File: config.mk
export PLATFORM = asap7
export DESIGN_NAME = multi_xfer_sequencer
export DESIGN_NICKNAME = d
export VERILOG_FILES = /design/src/rtl/multi_xfer_sequencer.sv
export SDC_FILE = /design/constraint.sdc
export NUM_CORES = 1
export LEC_CHECK = 0
export ABC_AREA = 1
export BUFFER_PORTS_ARGS = -buffer_cell BUFx2_ASAP7_75t_R
export CORE_ASPECT_RATIO = 0.6
export CORE_UTILIZATION = 48
export CORNER = WC
export CTS_BUF_LIST = BUFx8_ASAP7_75t_R
export CTS_CLUSTER_SIZE = 10
export DETAILED_ROUTE_END_ITERATION = 10
export GPL_TIMING_DRIVEN = 1
export HOLD_SLACK_MARGIN = 2.0
export PLACE_DENSITY_LB_ADDON = 0.12
export SLEW_MARGIN = 25
export SYNTH_ARGS = -nofsm -noshare
export SYNTH_HDL_FRONTEND = slang
export SYNTH_SLANG_ARGS = --single-unit
File: constraint.sdc
# times in ps, capacitances in fF
create_clock -name clk -period 850 [get_ports clk]
set_clock_uncertainty 15 [all_clocks]
set_input_delay 170 -clock clk [delete_from_list [all_inputs] [get_ports clk]]
set_output_delay 170 -clock clk [all_outputs]
set_load 3 [all_outputs]
File: src/rtl/multi_xfer_sequencer.sv
// rtl/multi_xfer_sequencer.sv - LM/SM cracker: one single-register transfer micro-op per set mask bit
//
// Ports:
//   clk, reset          clock, asynchronous active-high reset
//   ir_in, ir_valid     instruction in IF/ID and its valid qualifier
//   stall, flush        downstream hold / abort (flush wins over stall)
//   uop_valid .. uop_last  registered micro-op fields for the ID IR_load_mux
//   nop_mask            one-cycle pulse when an LM/SM with an empty mask is consumed
//   pc_write, ifid_hold combinational fetch / IF/ID control (ifid_hold = ~pc_write)
//   busy                sequence in progress
module multi_xfer_sequencer #(
    parameter int          IR_W     = 16,
    parameter int          NUM_REGS = 8,
    parameter int          REG_AW   = 3,
    parameter logic [3:0]  OP_LM    = 4'b0110,
    parameter logic [3:0]  OP_SM    = 4'b0111,
    parameter bit          ORDER    = 1'b0
) (
    input  logic              clk,
    input  logic              reset,
    input  logic [IR_W-1:0]   ir_in,
    input  logic              ir_valid,
    input  logic              stall,
    input  logic              flush,
    output logic              uop_valid,
    output logic [REG_AW-1:0] uop_reg,
    output logic [2:0]        uop_base,
    output logic [REG_AW:0]   uop_offset,
    output logic              uop_store,
    output logic              uop_first,
    output logic              uop_last,
    output logic              nop_mask,
    output logic              pc_write,
    output logic              ifid_hold,
    output logic              busy
);

    typedef enum logic [0:0] {IDLE = 1'b0, SEQ = 1'b1} state_t;

    state_t              state, state_d;
    logic [NUM_REGS-1:0] rem, rem_d;

    logic              uop_valid_d, uop_store_d, uop_first_d, uop_last_d, nop_mask_d;
    logic [REG_AW-1:0] uop_reg_d;
    logic [2:0]        uop_base_d;
    logic [REG_AW:0]   uop_offset_d;

    logic [3:0]          opcode;
    logic [NUM_REGS-1:0] mask;
    logic                is_lmsm;
    logic                multi;
    logic                seq_done;
    logic                accept;
    logic [REG_AW-1:0]   mask_idx, rem_idx;
    logic [NUM_REGS-1:0] mask_rest, rem_rest;
    logic                unused_ir;

    assign opcode    = ir_in[IR_W-1 -: 4];
    assign mask      = ir_in[NUM_REGS-1:0];
    assign is_lmsm   = (opcode == OP_LM) || (opcode == OP_SM);
    assign unused_ir = ^ir_in;

    // More than one set bit: the instruction must stay in IF/ID past this cycle.
    assign multi = (mask & (mask - NUM_REGS'(1))) != '0;

    // The last micro-op is on display and nothing remains: the instruction now in
    // IF/ID is already the next one, so it may be accepted back-to-back.
    assign seq_done = (state == SEQ) && (rem == '0) && uop_last;

    // Gated by reset so pc_write stays high while reset is held.
    assign accept = !reset && ir_valid && is_lmsm && !stall && !flush &&
                    ((state == IDLE) || seq_done);

    // Next register in issue order: last match wins, so scan direction picks
    // lowest (ascending) or highest (descending) set bit.
    function automatic logic [REG_AW-1:0] pick_idx(input logic [NUM_REGS-1:0] m);
        logic [REG_AW-1:0] idx;
        idx = '0;
        if (ORDER == 1'b0) begin
            for (int i = NUM_REGS-1; i >= 0; i--)
                if (m[i]) idx = REG_AW'(i);
        end else begin
            for (int i = 0; i < NUM_REGS; i++)
                if (m[i]) idx = REG_AW'(i);
        end
        return idx;
    endfunction

    assign mask_idx  = pick_idx(mask);
    assign mask_rest = mask & ~(NUM_REGS'(1) << mask_idx);
    assign rem_idx   = pick_idx(rem);
    assign rem_rest  = rem & ~(NUM_REGS'(1) << rem_idx);

    // Multi-register accept (from IDLE or back-to-back) also holds fetch.
    assign pc_write  = !((accept && multi) || ((state == SEQ) && (rem != '0)));
    assign ifid_hold = !pc_write;
    assign busy      = (state == SEQ);

    always_comb begin
        state_d      = state;
        rem_d        = rem;
        uop_valid_d  = uop_valid;
        uop_reg_d    = uop_reg;
        uop_base_d   = uop_base;
        uop_offset_d = uop_offset;
        uop_store_d  = uop_store;
        uop_first_d  = uop_first;
        uop_last_d   = uop_last;
        nop_mask_d   = nop_mask;

        if (flush) begin
            state_d     = IDLE;
            rem_d       = '0;
            uop_valid_d = 1'b0;
            uop_first_d = 1'b0;
            uop_last_d  = 1'b0;
            nop_mask_d  = 1'b0;
        end else if (!stall) begin
            nop_mask_d = 1'b0;
            if (accept) begin
                uop_base_d  = ir_in[11:9];
                uop_store_d = (opcode == OP_SM);
                if (mask == '0) begin
                    nop_mask_d  = 1'b1;
                    uop_valid_d = 1'b0;
                    uop_first_d = 1'b0;
                    uop_last_d  = 1'b0;
                    rem_d       = '0;
                    state_d     = IDLE;
                end else begin
                    uop_valid_d  = 1'b1;
                    uop_first_d  = 1'b1;
                    uop_offset_d = '0;
                    uop_reg_d    = mask_idx;
                    rem_d        = mask_rest;
                    uop_last_d   = (mask_rest == '0);
                    state_d      = SEQ;
                end
            end else if (state == SEQ) begin
                if (rem != '0) begin
                    uop_reg_d    = rem_idx;
                    uop_offset_d = uop_offset + {{REG_AW{1'b0}}, 1'b1};
                    uop_first_d  = 1'b0;
                    rem_d        = rem_rest;
                    uop_last_d   = (rem_rest == '0);
                end else begin
                    uop_valid_d = 1'b0;
                    uop_first_d = 1'b0;
                    uop_last_d  = 1'b0;
                    state_d     = IDLE;
                end
            end else begin
                uop_valid_d = 1'b0;
                uop_first_d = 1'b0;
                uop_last_d  = 1'b0;
            end
        end
    end

    always_ff @(posedge clk or posedge reset) begin
        if (reset) begin
            state      <= IDLE;
            rem        <= '0;
            uop_valid  <= 1'b0;
            uop_reg    <= '0;
            uop_base   <= '0;
            uop_offset <= '0;
            uop_store  <= 1'b0;
            uop_first  <= 1'b0;
            uop_last   <= 1'b0;
            nop_mask   <= 1'b0;
        end else begin
            state      <= state_d;
            rem        <= rem_d;
            uop_valid  <= uop_valid_d;
            uop_reg    <= uop_reg_d;
            uop_base   <= uop_base_d;
            uop_offset <= uop_offset_d;
            uop_store  <= uop_store_d;
            uop_first  <= uop_first_d;
            uop_last   <= uop_last_d;
            nop_mask   <= nop_mask_d;
        end
    end

endmodule

; After elaboration in Yosys (flattened, before gate mapping)
; Cells that the tools add are included.
; Widths: inputs -> output; s select.
[word_totals]
elab_cells = 111
regBits = 24
[op_classes]
n_mux = 54
reduce_logical = 30
addsub = 2
bitwise_logic = 8
n_eq_ne = 5
n_shift = 2
[ops]
columns = cell, n
row1 = $mux 3, 20
row2 = $mux 8, 6
row3 = $logic_not 8->1, 4
row4 = $and 8x8->8, 3
row5 = $mux 1, 24
row6 = $mux 4, 4
row7 = $not 8->8, 2
row8 = $reduce_bool 8->1, 2
row9 = $shl 1x3->8 const A, 2
row10 = $logic_and 1x1->1, 9
row11 = $eq 4x3->1 const B, 2
row12 = $sub 8x1->8 const B, 1
row13 = $reduce_and 3->1, 2
row14 = $reduce_bool 3->1, 2
row15 = $reduce_and 5->1, 1
row16 = $add 4x1->4 const B, 1
row17 = $logic_not 1->1, 4
row18 = $ne 4x4->1 const B, 1
row19 = $reduce_bool 2->1, 2
row20 = $logic_or 1x1->1, 3
row21 = $not 1->1, 3
row22 = $ne 2x1->1 const B, 1
row23 = $ne 2x2->1 const B, 1
row24 = $reduce_and 2->1, 1

; Depth between registers and ports, before layout
; Gate-level depths: netlist (run 1).
[depth]
depth_word = 17
depth_mapped = 11
depth_no_buf = 10

; Worst setup path after synthesis (run 1)
; Ideal clock, no wire load.
[synth_path]
kind = input to output
from = in reset
to = out ifid_hold
setup_slack_ps = 217.7
t_arrival_ps = 447.3
stages = 5
cell_sequence = INVx1 -> AND2x2 -> NAND3x1 -> OA21x2 -> INVx1
[synth_between]
elab_chain_len = 8
[synth_lines]
columns = item, line_no
row1 = from (decl), 20  ; input logic reset,
row2 = $logic_not 1->1 (no source line), --
row3 = $logic_and 1x1->1 (5 in a row), 71  ; assign accept = !reset && ir_valid && is_lmsm && !stall && !flush &&
row4 = $logic_and 1x1->1, 95  ; assign pc_write = !((accept && multi) || ((state == SEQ) && (rem != '0)));
row5 = $logic_or 1x1->1, 95
row6 = to (decl), 34  ; output logic ifid_hold,
; Every way passes these cells.

; Worst setup path in the final report (run 1)
[layout_path]
from = in ir_in[0]
to = out ifid_hold
[layout_between]
elab_chain_len = 5
[layout_lines]
columns = item, line_no
row1 = from (decl), 21  ; input logic [IR_W-1:0] ir_in,
row2 = $sub 8x1->8, 64  ; assign multi = (mask & (mask - NUM_REGS'(1))) != '0;
row3 = $and 8x8->8 (*), 64
row4 = $reduce_bool 8->1 (*), 64
row5 = $logic_and 1x1->1 (*), 95
row6 = $logic_or 1x1->1 (*), 95
; Mark *: on every way between the ends. The rest lies on a longest branch, timed or not.

==> results.yml, run 1 <==
outcome:
  status: "complete, no violations"
power:
  seqPwrFrac: 0.379
  p_int_mw: 0.0307
  power_density_nw_per_um2: 1510
  combPwrFrac: 0.238
  pwr-share-clk: 0.384
  power.total_mw: 0.0461
  vdd_ir_drop_max_v: 0.000817
  p_sw_mw: 0.0151
  power.leakage_nw: 330
  swShare: 0.327
clock_network:
  tritoncts: "done"
  cts_setup_buffers: 0
  cts_sinks: 23
  clk_pin_slew_ps: 25
  postCtsResizedCells: 0
  clk_path_buf_depth: 2
  cts_buffers: 3
  ctsHoldBuffers: 0
  clk_root_buffer_cell: "BUFx8"
  clk_latency_ps: 65
  htree_levels: 1
sta:
  fmax_ghz: 1.46
  fin_crit_sh: 0.805
  grt_setup_unrepaired: "false"
  final.setup.tns_ps: 0
  finalHoldViolations: 0
  maxSlewViolCount: 0
  finalSetupViolCount: 0
  relSlewSlack: 0.418
  worst_pin_slew_ps: 186
  period_minus_slack_ps: 684
die:
  dieHeight_microns: 7.68
  initial_core_util: 0.509
  rows: 20
  num_io_pins: 39
  core-area_sq_um: 50.7
  die_w_microns: 11.5
  dieArea_sq_um: 88.1
yosys:
  synth_largest_area_cell: "DFFASRHQNx1"
  synth_top_area_share: 0.337
  synth_area_sq_um: 25.8
  yosysWarnings: 1
  seq_area_frac_synth: 0.337
  synth-seq-cells: 23
  synthTopCellsByArea: "DFFASRHQNx1, NAND2x1, NOR2x1, INVx1, AOI21x1"
  synth.distinct_cells: 28
  synth_area_per_cell_sq_um: 0.125
  netlist_instances: 206
setup_path:
  critPathKind: "primary input to output port"
  timing.rr.start: "rem[2]"
  r2r_end: "rem[4]"
  critPathTopFamily: "simple AND/OR/NAND/NOR gates"
  cpPeakStageDelay_ps: 54
  crit_fanout: 6
  worst_path_max_delay_cell: "NOR2x1"
  crit_buf_inv: 4
  r2r_setup_slack_ps: 203
  path_cells: "BUFx2 -> NOR2x1 -> INVx1 -> OA21x2 -> OR3x1 -> NOR2x1 -> OA21x2 -> INVx1 -> BUFx2"
  critPathLaunchType: "primary input"
  rr_worst_depth: 8
  critPathRequiredTime_ps: 665
  arrival_ps: 499
  endpoint_kind: "output port"
hold_path:
  whs_endpoint: "rem[4]"
  min_path_type: "flip-flop to flip-flop"
  whs_path_depth: 1
  hp-start: "rem[4]"
grt:
  overflow: 0
  grt_pass1_wl_microns: 794
  grt_max_degree: 24
  grt_usage: 0.0706
  grt_pass1_vias: 1671
cells_and_area:
  top_regs: "rem x7, uop_offset x4"
  multi_input_area_sq_um: 14.5
  nets: 285
  drive_gt1_frac: 0.266
  largest_register_ffs: 7
  fillCellCount: 282
  area.growth.synth_to_final_pct: 18.2
  regArea_sq_um: 8.72
  regMostFlops: "rem"
  n_antenna_cell: 0
detailed_routing:
  drt-wirelength-per-cell_microns: 1.61
  drt_iter0_drc: 33
  vias_per_cell: 6.19
  vias: 1877
  drtPass1Iterations: 2
  drc: 0
  routed_wl_microns: 487
  ant_nets: 0
flow_run:
  drv_cap: 0
place:
  dp_hpwl_microns: 402
  gp_congestion: 0.535
  io_buffer_count: 37
## cells in the final DEF (no fill, tap or decap), drive strengths merged
cell type | netlist | routed
XOR2 | 3 | 3
NAND2 | 35 | 35
AO31 | 1 | 1
BUF | 8 | 42
DFFASRHQN | 23 | 23
INV | 38 | 39
AOI21 | 12 | 12
NOR3 | 1 | 1
OAI22 | 6 | 6
AND3 | 3 | 3
OR2 | 1 | 1
AO22 | 1 | 1
OA21 | 5 | 5
NAND3 | 6 | 6
AO21 | 13 | 13
OR3 | 2 | 2
AO32 | 3 | 3
TIEHI | 1 | 23
OAI21 | 12 | 12
AND2 | 5 | 5
NOR2 | 27 | 27
## metal layers
metal | global-route usage | share of wire | up-vias | wire [microns]
M1 | - | - | 740 | -
M4 | 0.0301 | 0.11 | 21 | 54
M7 | 0 | 0 | - | 0
M3 | 0.118 | 0.41 | 116 | 198
M5 | 0.0108 | 0.031 | 0 | 15
M6 | 0 | 0 | 0 | 0
M2 | 0.188 | 0.45 | 1000 | 218
## cells in the mapped netlist
| cell | instances |
|---|---|
| XOR2x2 | 3 |
| INVx2 | 3 |
| AO22x1 | 1 |
| NOR2x1 | 26 |
| OR3x1 | 2 |
| AOI21x1 | 12 |
| AO21x1 | 12 |
| AO21x2 | 1 |
| NOR3x1 | 1 |
| BUFx2 | 5 |
| OA21x2 | 5 |
| OAI21x1 | 12 |
| NAND2x2 | 7 |
| AND3x1 | 3 |
| NOR2x2 | 1 |
| NAND2x1 | 28 |
| AND2x2 | 5 |
| AO31x2 | 1 |
| TIEHIx1 | 1 |
| AO32x1 | 3 |
| BUFx3 | 1 |
| NAND3x1 | 6 |
| BUFx6f | 1 |
| INVx1 | 35 |
| OAI22x1 | 6 |
| OR2x2 | 1 |
| BUFx12f | 1 |
| DFFASRHQNx1 | 23 |
## how the worst max path moves through the flow
| stage | start | to | slack [ps] | depth (start not counted) |
|---|---|---|---|---|
| 3_3_place_gp | ir_in[0] | ifid_hold | 165 | 9 |
| 3_5_place_dp | ir_in[0] | ifid_hold | 164 | 9 |
| 6_report | ir_in[0] | ifid_hold | 166 | 9 |
| 5_1_grt | ir_in[0] | ifid_hold | 152 | 9 |
| 2_1_floorplan | reset | ifid_hold | 218 | 5 |
| 4_1_cts | ir_in[0] | ifid_hold | 164 | 9 |
## worst register-to-register path: cells and delay by family, from the launching register on
kind,cells,stage delay (ps)
compound gates,3,119
buf+inv,1,121
flops,1,145
simple gates,4,214
## kinds of logic after synthesis
logic type	Yosys count	share of synthesized area
AND/OR/NAND/NOR	80	0.309
other	1	0.00169
XOR/XNOR	3	0.0186
flip-flops	23	0.337
buffers and inverters	46	0.0993
AO/OA/AOI/OAI	53	0.234
## power by group through the flow
stage,combinational [mW],clock (mW),sequential (mW)
2_1_floorplan,0.00751,0,0.0177
3_3_place_gp,0.0109,0,0.0178
3_5_place_dp,0.0110,0,0.0178
4_1_cts,0.0110,0.0180,0.0175
5_1_grt,0.0116,0.0187,0.0175
6_report,0.0110,0.0177,0.0175
## cell type report
cell class / instances / share of cell area
multi-input combinational: 136 / 0.475
sequential: 23 / 0.285
timing repair buffer: 39 / 0.0936
inverter: 38 / 0.0558
tap: 40 / 0.0382
tie: 23 / 0.0329
clock buffer: 3 / 0.0172
clock inverter: 1 / 0.00191
## metrics by stage
step / util / area (sq um) / hold WS (ps) / std cells / setup slack (ps)
after floorplan: - / 26.8 / 77.3 / 228 / 218
after global placement: 0.591 / 30.0 / 84.0 / 299 / 165
after detailed placement: 0.591 / 30.0 / 87.6 / 299 / 164
after CTS: 0.602 / 30.5 / 87.4 / 303 / 164
after global routing: 0.602 / 30.5 / 91.6 / 303 / 152
final: 0.602 / 30.5 / 86.7 / 303 / 166
Note: power is estimated with default switching activity, not from simulation.
==> run 2, diff against run 1 <==
- clock period: 850 -> 718 ps (I/O delays scaled with it)
==> run 2 against run 1 <==
Die area unchanged. Power grew 17%. Hold slack got worse by 1.5 ps. Cell area up 0.62%. Count of clock-buffer cells in the layout stayed put. Via count grew 0.11%. Sequential share of layout area fell by 0.18 points. Final cell count rose by 0.99%.
==> results.yml, run 2 (synthesis results as in run 1) <==
die:
  dieHeight_microns: 7.68
  initial_core_util: 0.509
  rows: 20
  core-area_sq_um: 50.7
  die_w_microns: 11.5
  num_io_pins: 39
  dieArea_sq_um: 88.1
flow_run:
  drv_cap: 0
sta:
  finalHoldViolations: 0
  relSlewSlack: 0.504
  grt_setup_unrepaired: "false"
  period_minus_slack_ps: 635
  final.setup.tns_ps: 0
  maxSlewViolCount: 0
  fmax_ghz: 1.57
  fin_crit_sh: 0.885
  finalSetupViolCount: 0
  worst_pin_slew_ps: 159
detailed_routing:
  drtPass1Iterations: 2
  drc: 0
  ant_nets: 0
  routed_wl_microns: 482
  vias: 1879
  drt_iter0_drc: 60
  drt-wirelength-per-cell_microns: 1.58
  vias_per_cell: 6.14
setup_path:
  critPathRequiredTime_ps: 559
  crit_end: "ifid_hold"
  crit_start: "ir_in[0]"
  r2r_setup_slack_ps: 154
  rr_worst_depth: 10
  crit_fanout: 6
  endpoint_kind: "output port"
  arrival_ps: 477
  r2r_end: "uop_reg[0]"
  critPathLaunchType: "primary input"
  timing.rr.start: "rem[2]"
  critPathKind: "primary input to output port"
grt:
  grt_pass1_vias: 1689
  overflow: 0
  grt.busiest_layer: "M2"
  grt_max_degree: 24
  m2_usage: 0.185
  use_m4: 0.0278
  grt_pass1_wl_microns: 792
  grt_usage: 0.0702
  use_m3: 0.117
cells_and_area:
  finalInstanceArea_sq_um: 30.7
  final_common_cell: "BUFx2"
  top_regs: "rem x7, uop_offset x4"
  layout.cells.most_common_list: "BUFx2, INVx1, NAND2x1"
  area.growth.synth_to_final_pct: 19.0
  drive_gt1_frac: 0.271
  nets: 288
  regMostFlops: "rem"
  largest_register_ffs: 7
  n_antenna_cell: 0
clock_network:
  postCtsResizedCells: 0
  clk_root_buffer_cell: "BUFx8"
  clk_pin_slew_ps: 24
  cts_sinks: 23
  htree_levels: 1
  cts_setup_buffers: 0
  clk_path_buf_depth: 2
  cts_buffers: 3
  tritoncts: "done"
  ctsHoldBuffers: 0
  clk_latency_ps: 65
place:
  io_buffer_count: 37
  dp_hpwl_microns: 402
  dpl-instance-area_sq_um: 30.2
  gp_congestion: 0.547
power:
  vdd_ir_drop_max_v: 0.000973
  power.leakage_nw: 335
  power_density_nw_per_um2: 1760
outcome:
  status: "complete, no violations"
hold_path:
  min_path_type: "flip-flop to flip-flop"
run 2: cell type report:
cell class	count	area, sq um
clock buffer	3	0.525
clock inverter	1	0.0437
fill	295	20.0
inverter	38	1.71
multi-input combinational	136	14.5
sequential	23	8.72
tap	40	1.17
tie	23	1.01
timing repair buffer	42	3.06
run 2: worst min-delay path by stage:
stage                 from      to  slack, ps  cells after the start
finish              rem[4]  rem[4]         85                      1
global route        rem[4]  rem[4]         91                      1
CTS                 rem[4]  rem[4]         85                      1
detailed placement  rem[4]  rem[4]         85                      1
global placement    rem[4]  rem[4]         84                      1
floorplan           rem[4]  rem[4]         77                      1
run 2: worst max-delay path, cell delays in order:
cell and delay, ps:
BUFx2 30, NOR2x1 54, INVx1 42, OA21x2 47
OR3x1 54, NOR2x1 20, OA21x2 37, INVx1 13
BUFx2 35
run 2: power breakdown:
part / leakage (nW) / switching (mW) / internal (mW)
clock network: 10.3 / 0.00930 / 0.0114
registers: 45.1 / 0.000783 / 0.0198
logic: 279 / 0.00749 / 0.00510
run 2: per-layer routing:
layer	routed length [microns]	share of wire
M6	0	0
M2	217	0.45
M4	56	0.12
M5	17	0.035
M7	0	0
M3	191	0.40
run 2: metrics by stage:
| step | instances | util | hold slack (ps) | power [mW] | setup slack (ps) |
|---|---|---|---|---|---|
| 2_1_floorplan | 228 | - | 77.3 | 0.0298 | 139 |
| 3_3_place_gp | 302 | 0.595 | 83.7 | 0.0339 | 86.2 |
| 3_5_place_dp | 302 | 0.595 | 85.3 | 0.0340 | 82.2 |
| 4_1_cts | 306 | 0.606 | 85.3 | 0.0544 | 82.1 |
| 5_1_grt | 306 | 0.606 | 91.1 | 0.0561 | 68.6 |
| 6_report | 306 | 0.606 | 85.3 | 0.0542 | 82.6 |
==> run 3, diff against run 2 <==
==> constraint.sdc (replaced) <==
# times in ps, capacitances in fF
create_clock -name clk -period 718 [get_ports clk]
set_clock_uncertainty 15 [all_clocks]
set_input_delay 71.8 -clock clk [delete_from_list [all_inputs] [get_ports clk]]
set_output_delay 71.8 -clock clk [all_outputs]
set_load 3 [all_outputs]
==> run 3 against run 2 <==
Global-route usage barely moved. Critical path depth did not move. Clock power increased by 2%. Sequential power about the same. Sequential share of layout area up 0.12 points. Count of clock-buffer cells in the layout unchanged. Flip-flop and latch count unchanged. Hold slack got worse by 63 ps. Final cell count down 0.65%. Fmax rose by 9.1%. First-iteration DRC count decreased by 28%. Combinational power barely moved. Critical path type is now flip-flop to flip-flop. Largest cell class unchanged. Highest routed layer unchanged.
==> results.yml, run 3 (synthesis results as in run 1) <==
cells_and_area:
  fillCellCount: 308
  area.growth.synth_to_final_pct: 18.5
  drive_gt1_frac: 0.269
  n_antenna_cell: 0
  top_regs: "rem x7, uop_offset x4"
  nets: 286
  final_common_cell: "BUFx2"
  regMostFlops: "rem"
  largest_register_ffs: 7
  finalInstanceArea_sq_um: 30.6
  layout.cells.most_common_list: "BUFx2, INVx1, NAND2x1"
setup_path:
  critPathKind: "flip-flop to flip-flop"
  critPathTopFamily: "simple AND/OR/NAND/NOR gates"
  endpoint_kind: "flip-flop"
  crit_buf_inv: 1
  critPathRequiredTime_ps: 763
  arrival_ps: 627
  crit_fanout: 13
  timing.rr.start: "rem[2]"
  crit_start: "rem[2]"
  cpPeakStageDelay_ps: 143
  critPathLaunchType: "flip-flop"
  worst_path_max_delay_cell: "DFFASRHQNx1"
  path_cells: "NAND2x2 -> NOR2x1 -> AOI21x1 -> NOR2x1 -> BUFx2 -> NAND2x1 -> NAND2x2 -> NAND2x1 -> OAI21x1"
sta:
  grt_setup_unrepaired: "false"
  period_minus_slack_ps: 582
  worst_pin_slew_ps: 166
  finalHoldViolations: 0
  fin_crit_sh: 0.811
  finalSetupViolCount: 0
  final.setup.tns_ps: 0
  fmax_ghz: 1.72
  relSlewSlack: 0.480
  hold_slack_ps: 21.9
  maxSlewViolCount: 0
  worst_slack_ps: 136
place:
  gp_congestion: 0.559
  pre_cts_ws_ps: 139
  io_buffer_count: 37
  dp_hpwl_microns: 407
  dpl-instance-area_sq_um: 30.0
detailed_routing:
  wl_m3_microns: 202
  vias: 1865
  ant_nets: 0
  wl_m2_microns: 206
  routed_wl_microns: 482
  dr_wl_m4_microns: 59
  vias_per_cell: 6.13
  drt-wirelength-per-cell_microns: 1.59
  drtPass1Iterations: 3
  drc: 0
  drt_iter0_drc: 43
power:
  swShare: 0.329
  combPwrFrac: 0.236
  power.leakage_nw: 331
  p_int_mw: 0.0363
  seqPwrFrac: 0.377
  power_density_nw_per_um2: 1790
  pwr-share-clk: 0.387
  vdd_ir_drop_max_v: 0.000923
  p_sw_mw: 0.0180
clock_network:
  tritoncts: "done"
  cts_setup_buffers: 0
  clk_root_buffer_cell: "BUFx8"
  htree_levels: 1
  clk_path_buf_depth: 2
  cts_sinks: 23
  postCtsResizedCells: 0
  cts_buffers: 3
  ctsHoldBuffers: 0
  clk_latency_ps: 65
  clk_pin_slew_ps: 26
die:
  dieHeight_microns: 7.68
  num_io_pins: 39
  initial_core_util: 0.509
  rows: 20
  dieArea_sq_um: 88.1
  die_w_microns: 11.5
  core-area_sq_um: 50.7
flow_run:
  drv_cap: 0
grt:
  grt_pass1_wl_microns: 786
  grt_usage: 0.0703
  overflow: 0
  grt_pass1_vias: 1663
  grt_max_degree: 24
hold_path:
  min_path_type: "primary input to flip-flop"
  hp-start: "ir_in[10]"
outcome:
  status: "complete, no violations"
run 3: cell count changes in the layout (fill, tap and decap cells not counted), sizes merged:
cell and change:
BUF -2
run 3: area by class of cell:
cell class,instances,area [sq um],share of cell area
Tie cell,23,1.01,0.0329
Tap cell,40,1.17,0.0381
Timing Repair Buffer,40,2.92,0.0953
Sequential cell,23,8.72,0.285
Clock inverter,1,0.0583,0.00191
Multi-Input combinational cell,136,14.5,0.474
Clock buffer,3,0.525,0.0172
Inverter,38,1.71,0.0557
run 3: stage by stage:
stage                util  power, mW  cells
floorplan               -     0.0298    228
global placement    0.592     0.0339    300
detailed placement  0.592     0.0341    300
CTS                 0.603     0.0551    304
global route        0.603     0.0567    304
finish              0.603     0.0547    304
run 3: worst paths after layout:
kind                                  to  slack, ps  cells after the start
max                           uop_reg[0]        136                      9
min                          uop_base[1]         22                      2
max reg2reg                   uop_reg[0]        136                      9
min reg2reg                       rem[4]         83                      1
max in group asynchronous         rem[5]        582                      3
min in group asynchronous  uop_offset[3]         65                      3
run 3: metal layers:
metal,up-vias,GRT usage,part of all wire
M7,-,0,0
M2,988,0.179,0.43
M3,113,0.125,0.42
M5,0,0.00934,0.027
M4,22,0.0301,0.12
M6,0,0,0
M1,742,-,-
run 3: worst reg2reg max path, stage delays in order (launching register included):
cell,delay (ps)
DFFASRHQNx1,143
NAND2x2,50
NOR2x1,26
AOI21x1,56
NOR2x1,49
BUFx2,66
NAND2x1,47
NAND2x2,58
NAND2x1,45
OAI21x1,22
run 3: power groups by stage:
stage	Combinational [mW]	Sequential, mW	Clock, mW
global route	0.0138	0.0207	0.0223
detailed placement	0.0130	0.0211	0
finish	0.0129	0.0206	0.0211
CTS	0.0130	0.0206	0.0214
floorplan	0.00885	0.0210	0
global placement	0.0129	0.0210	0
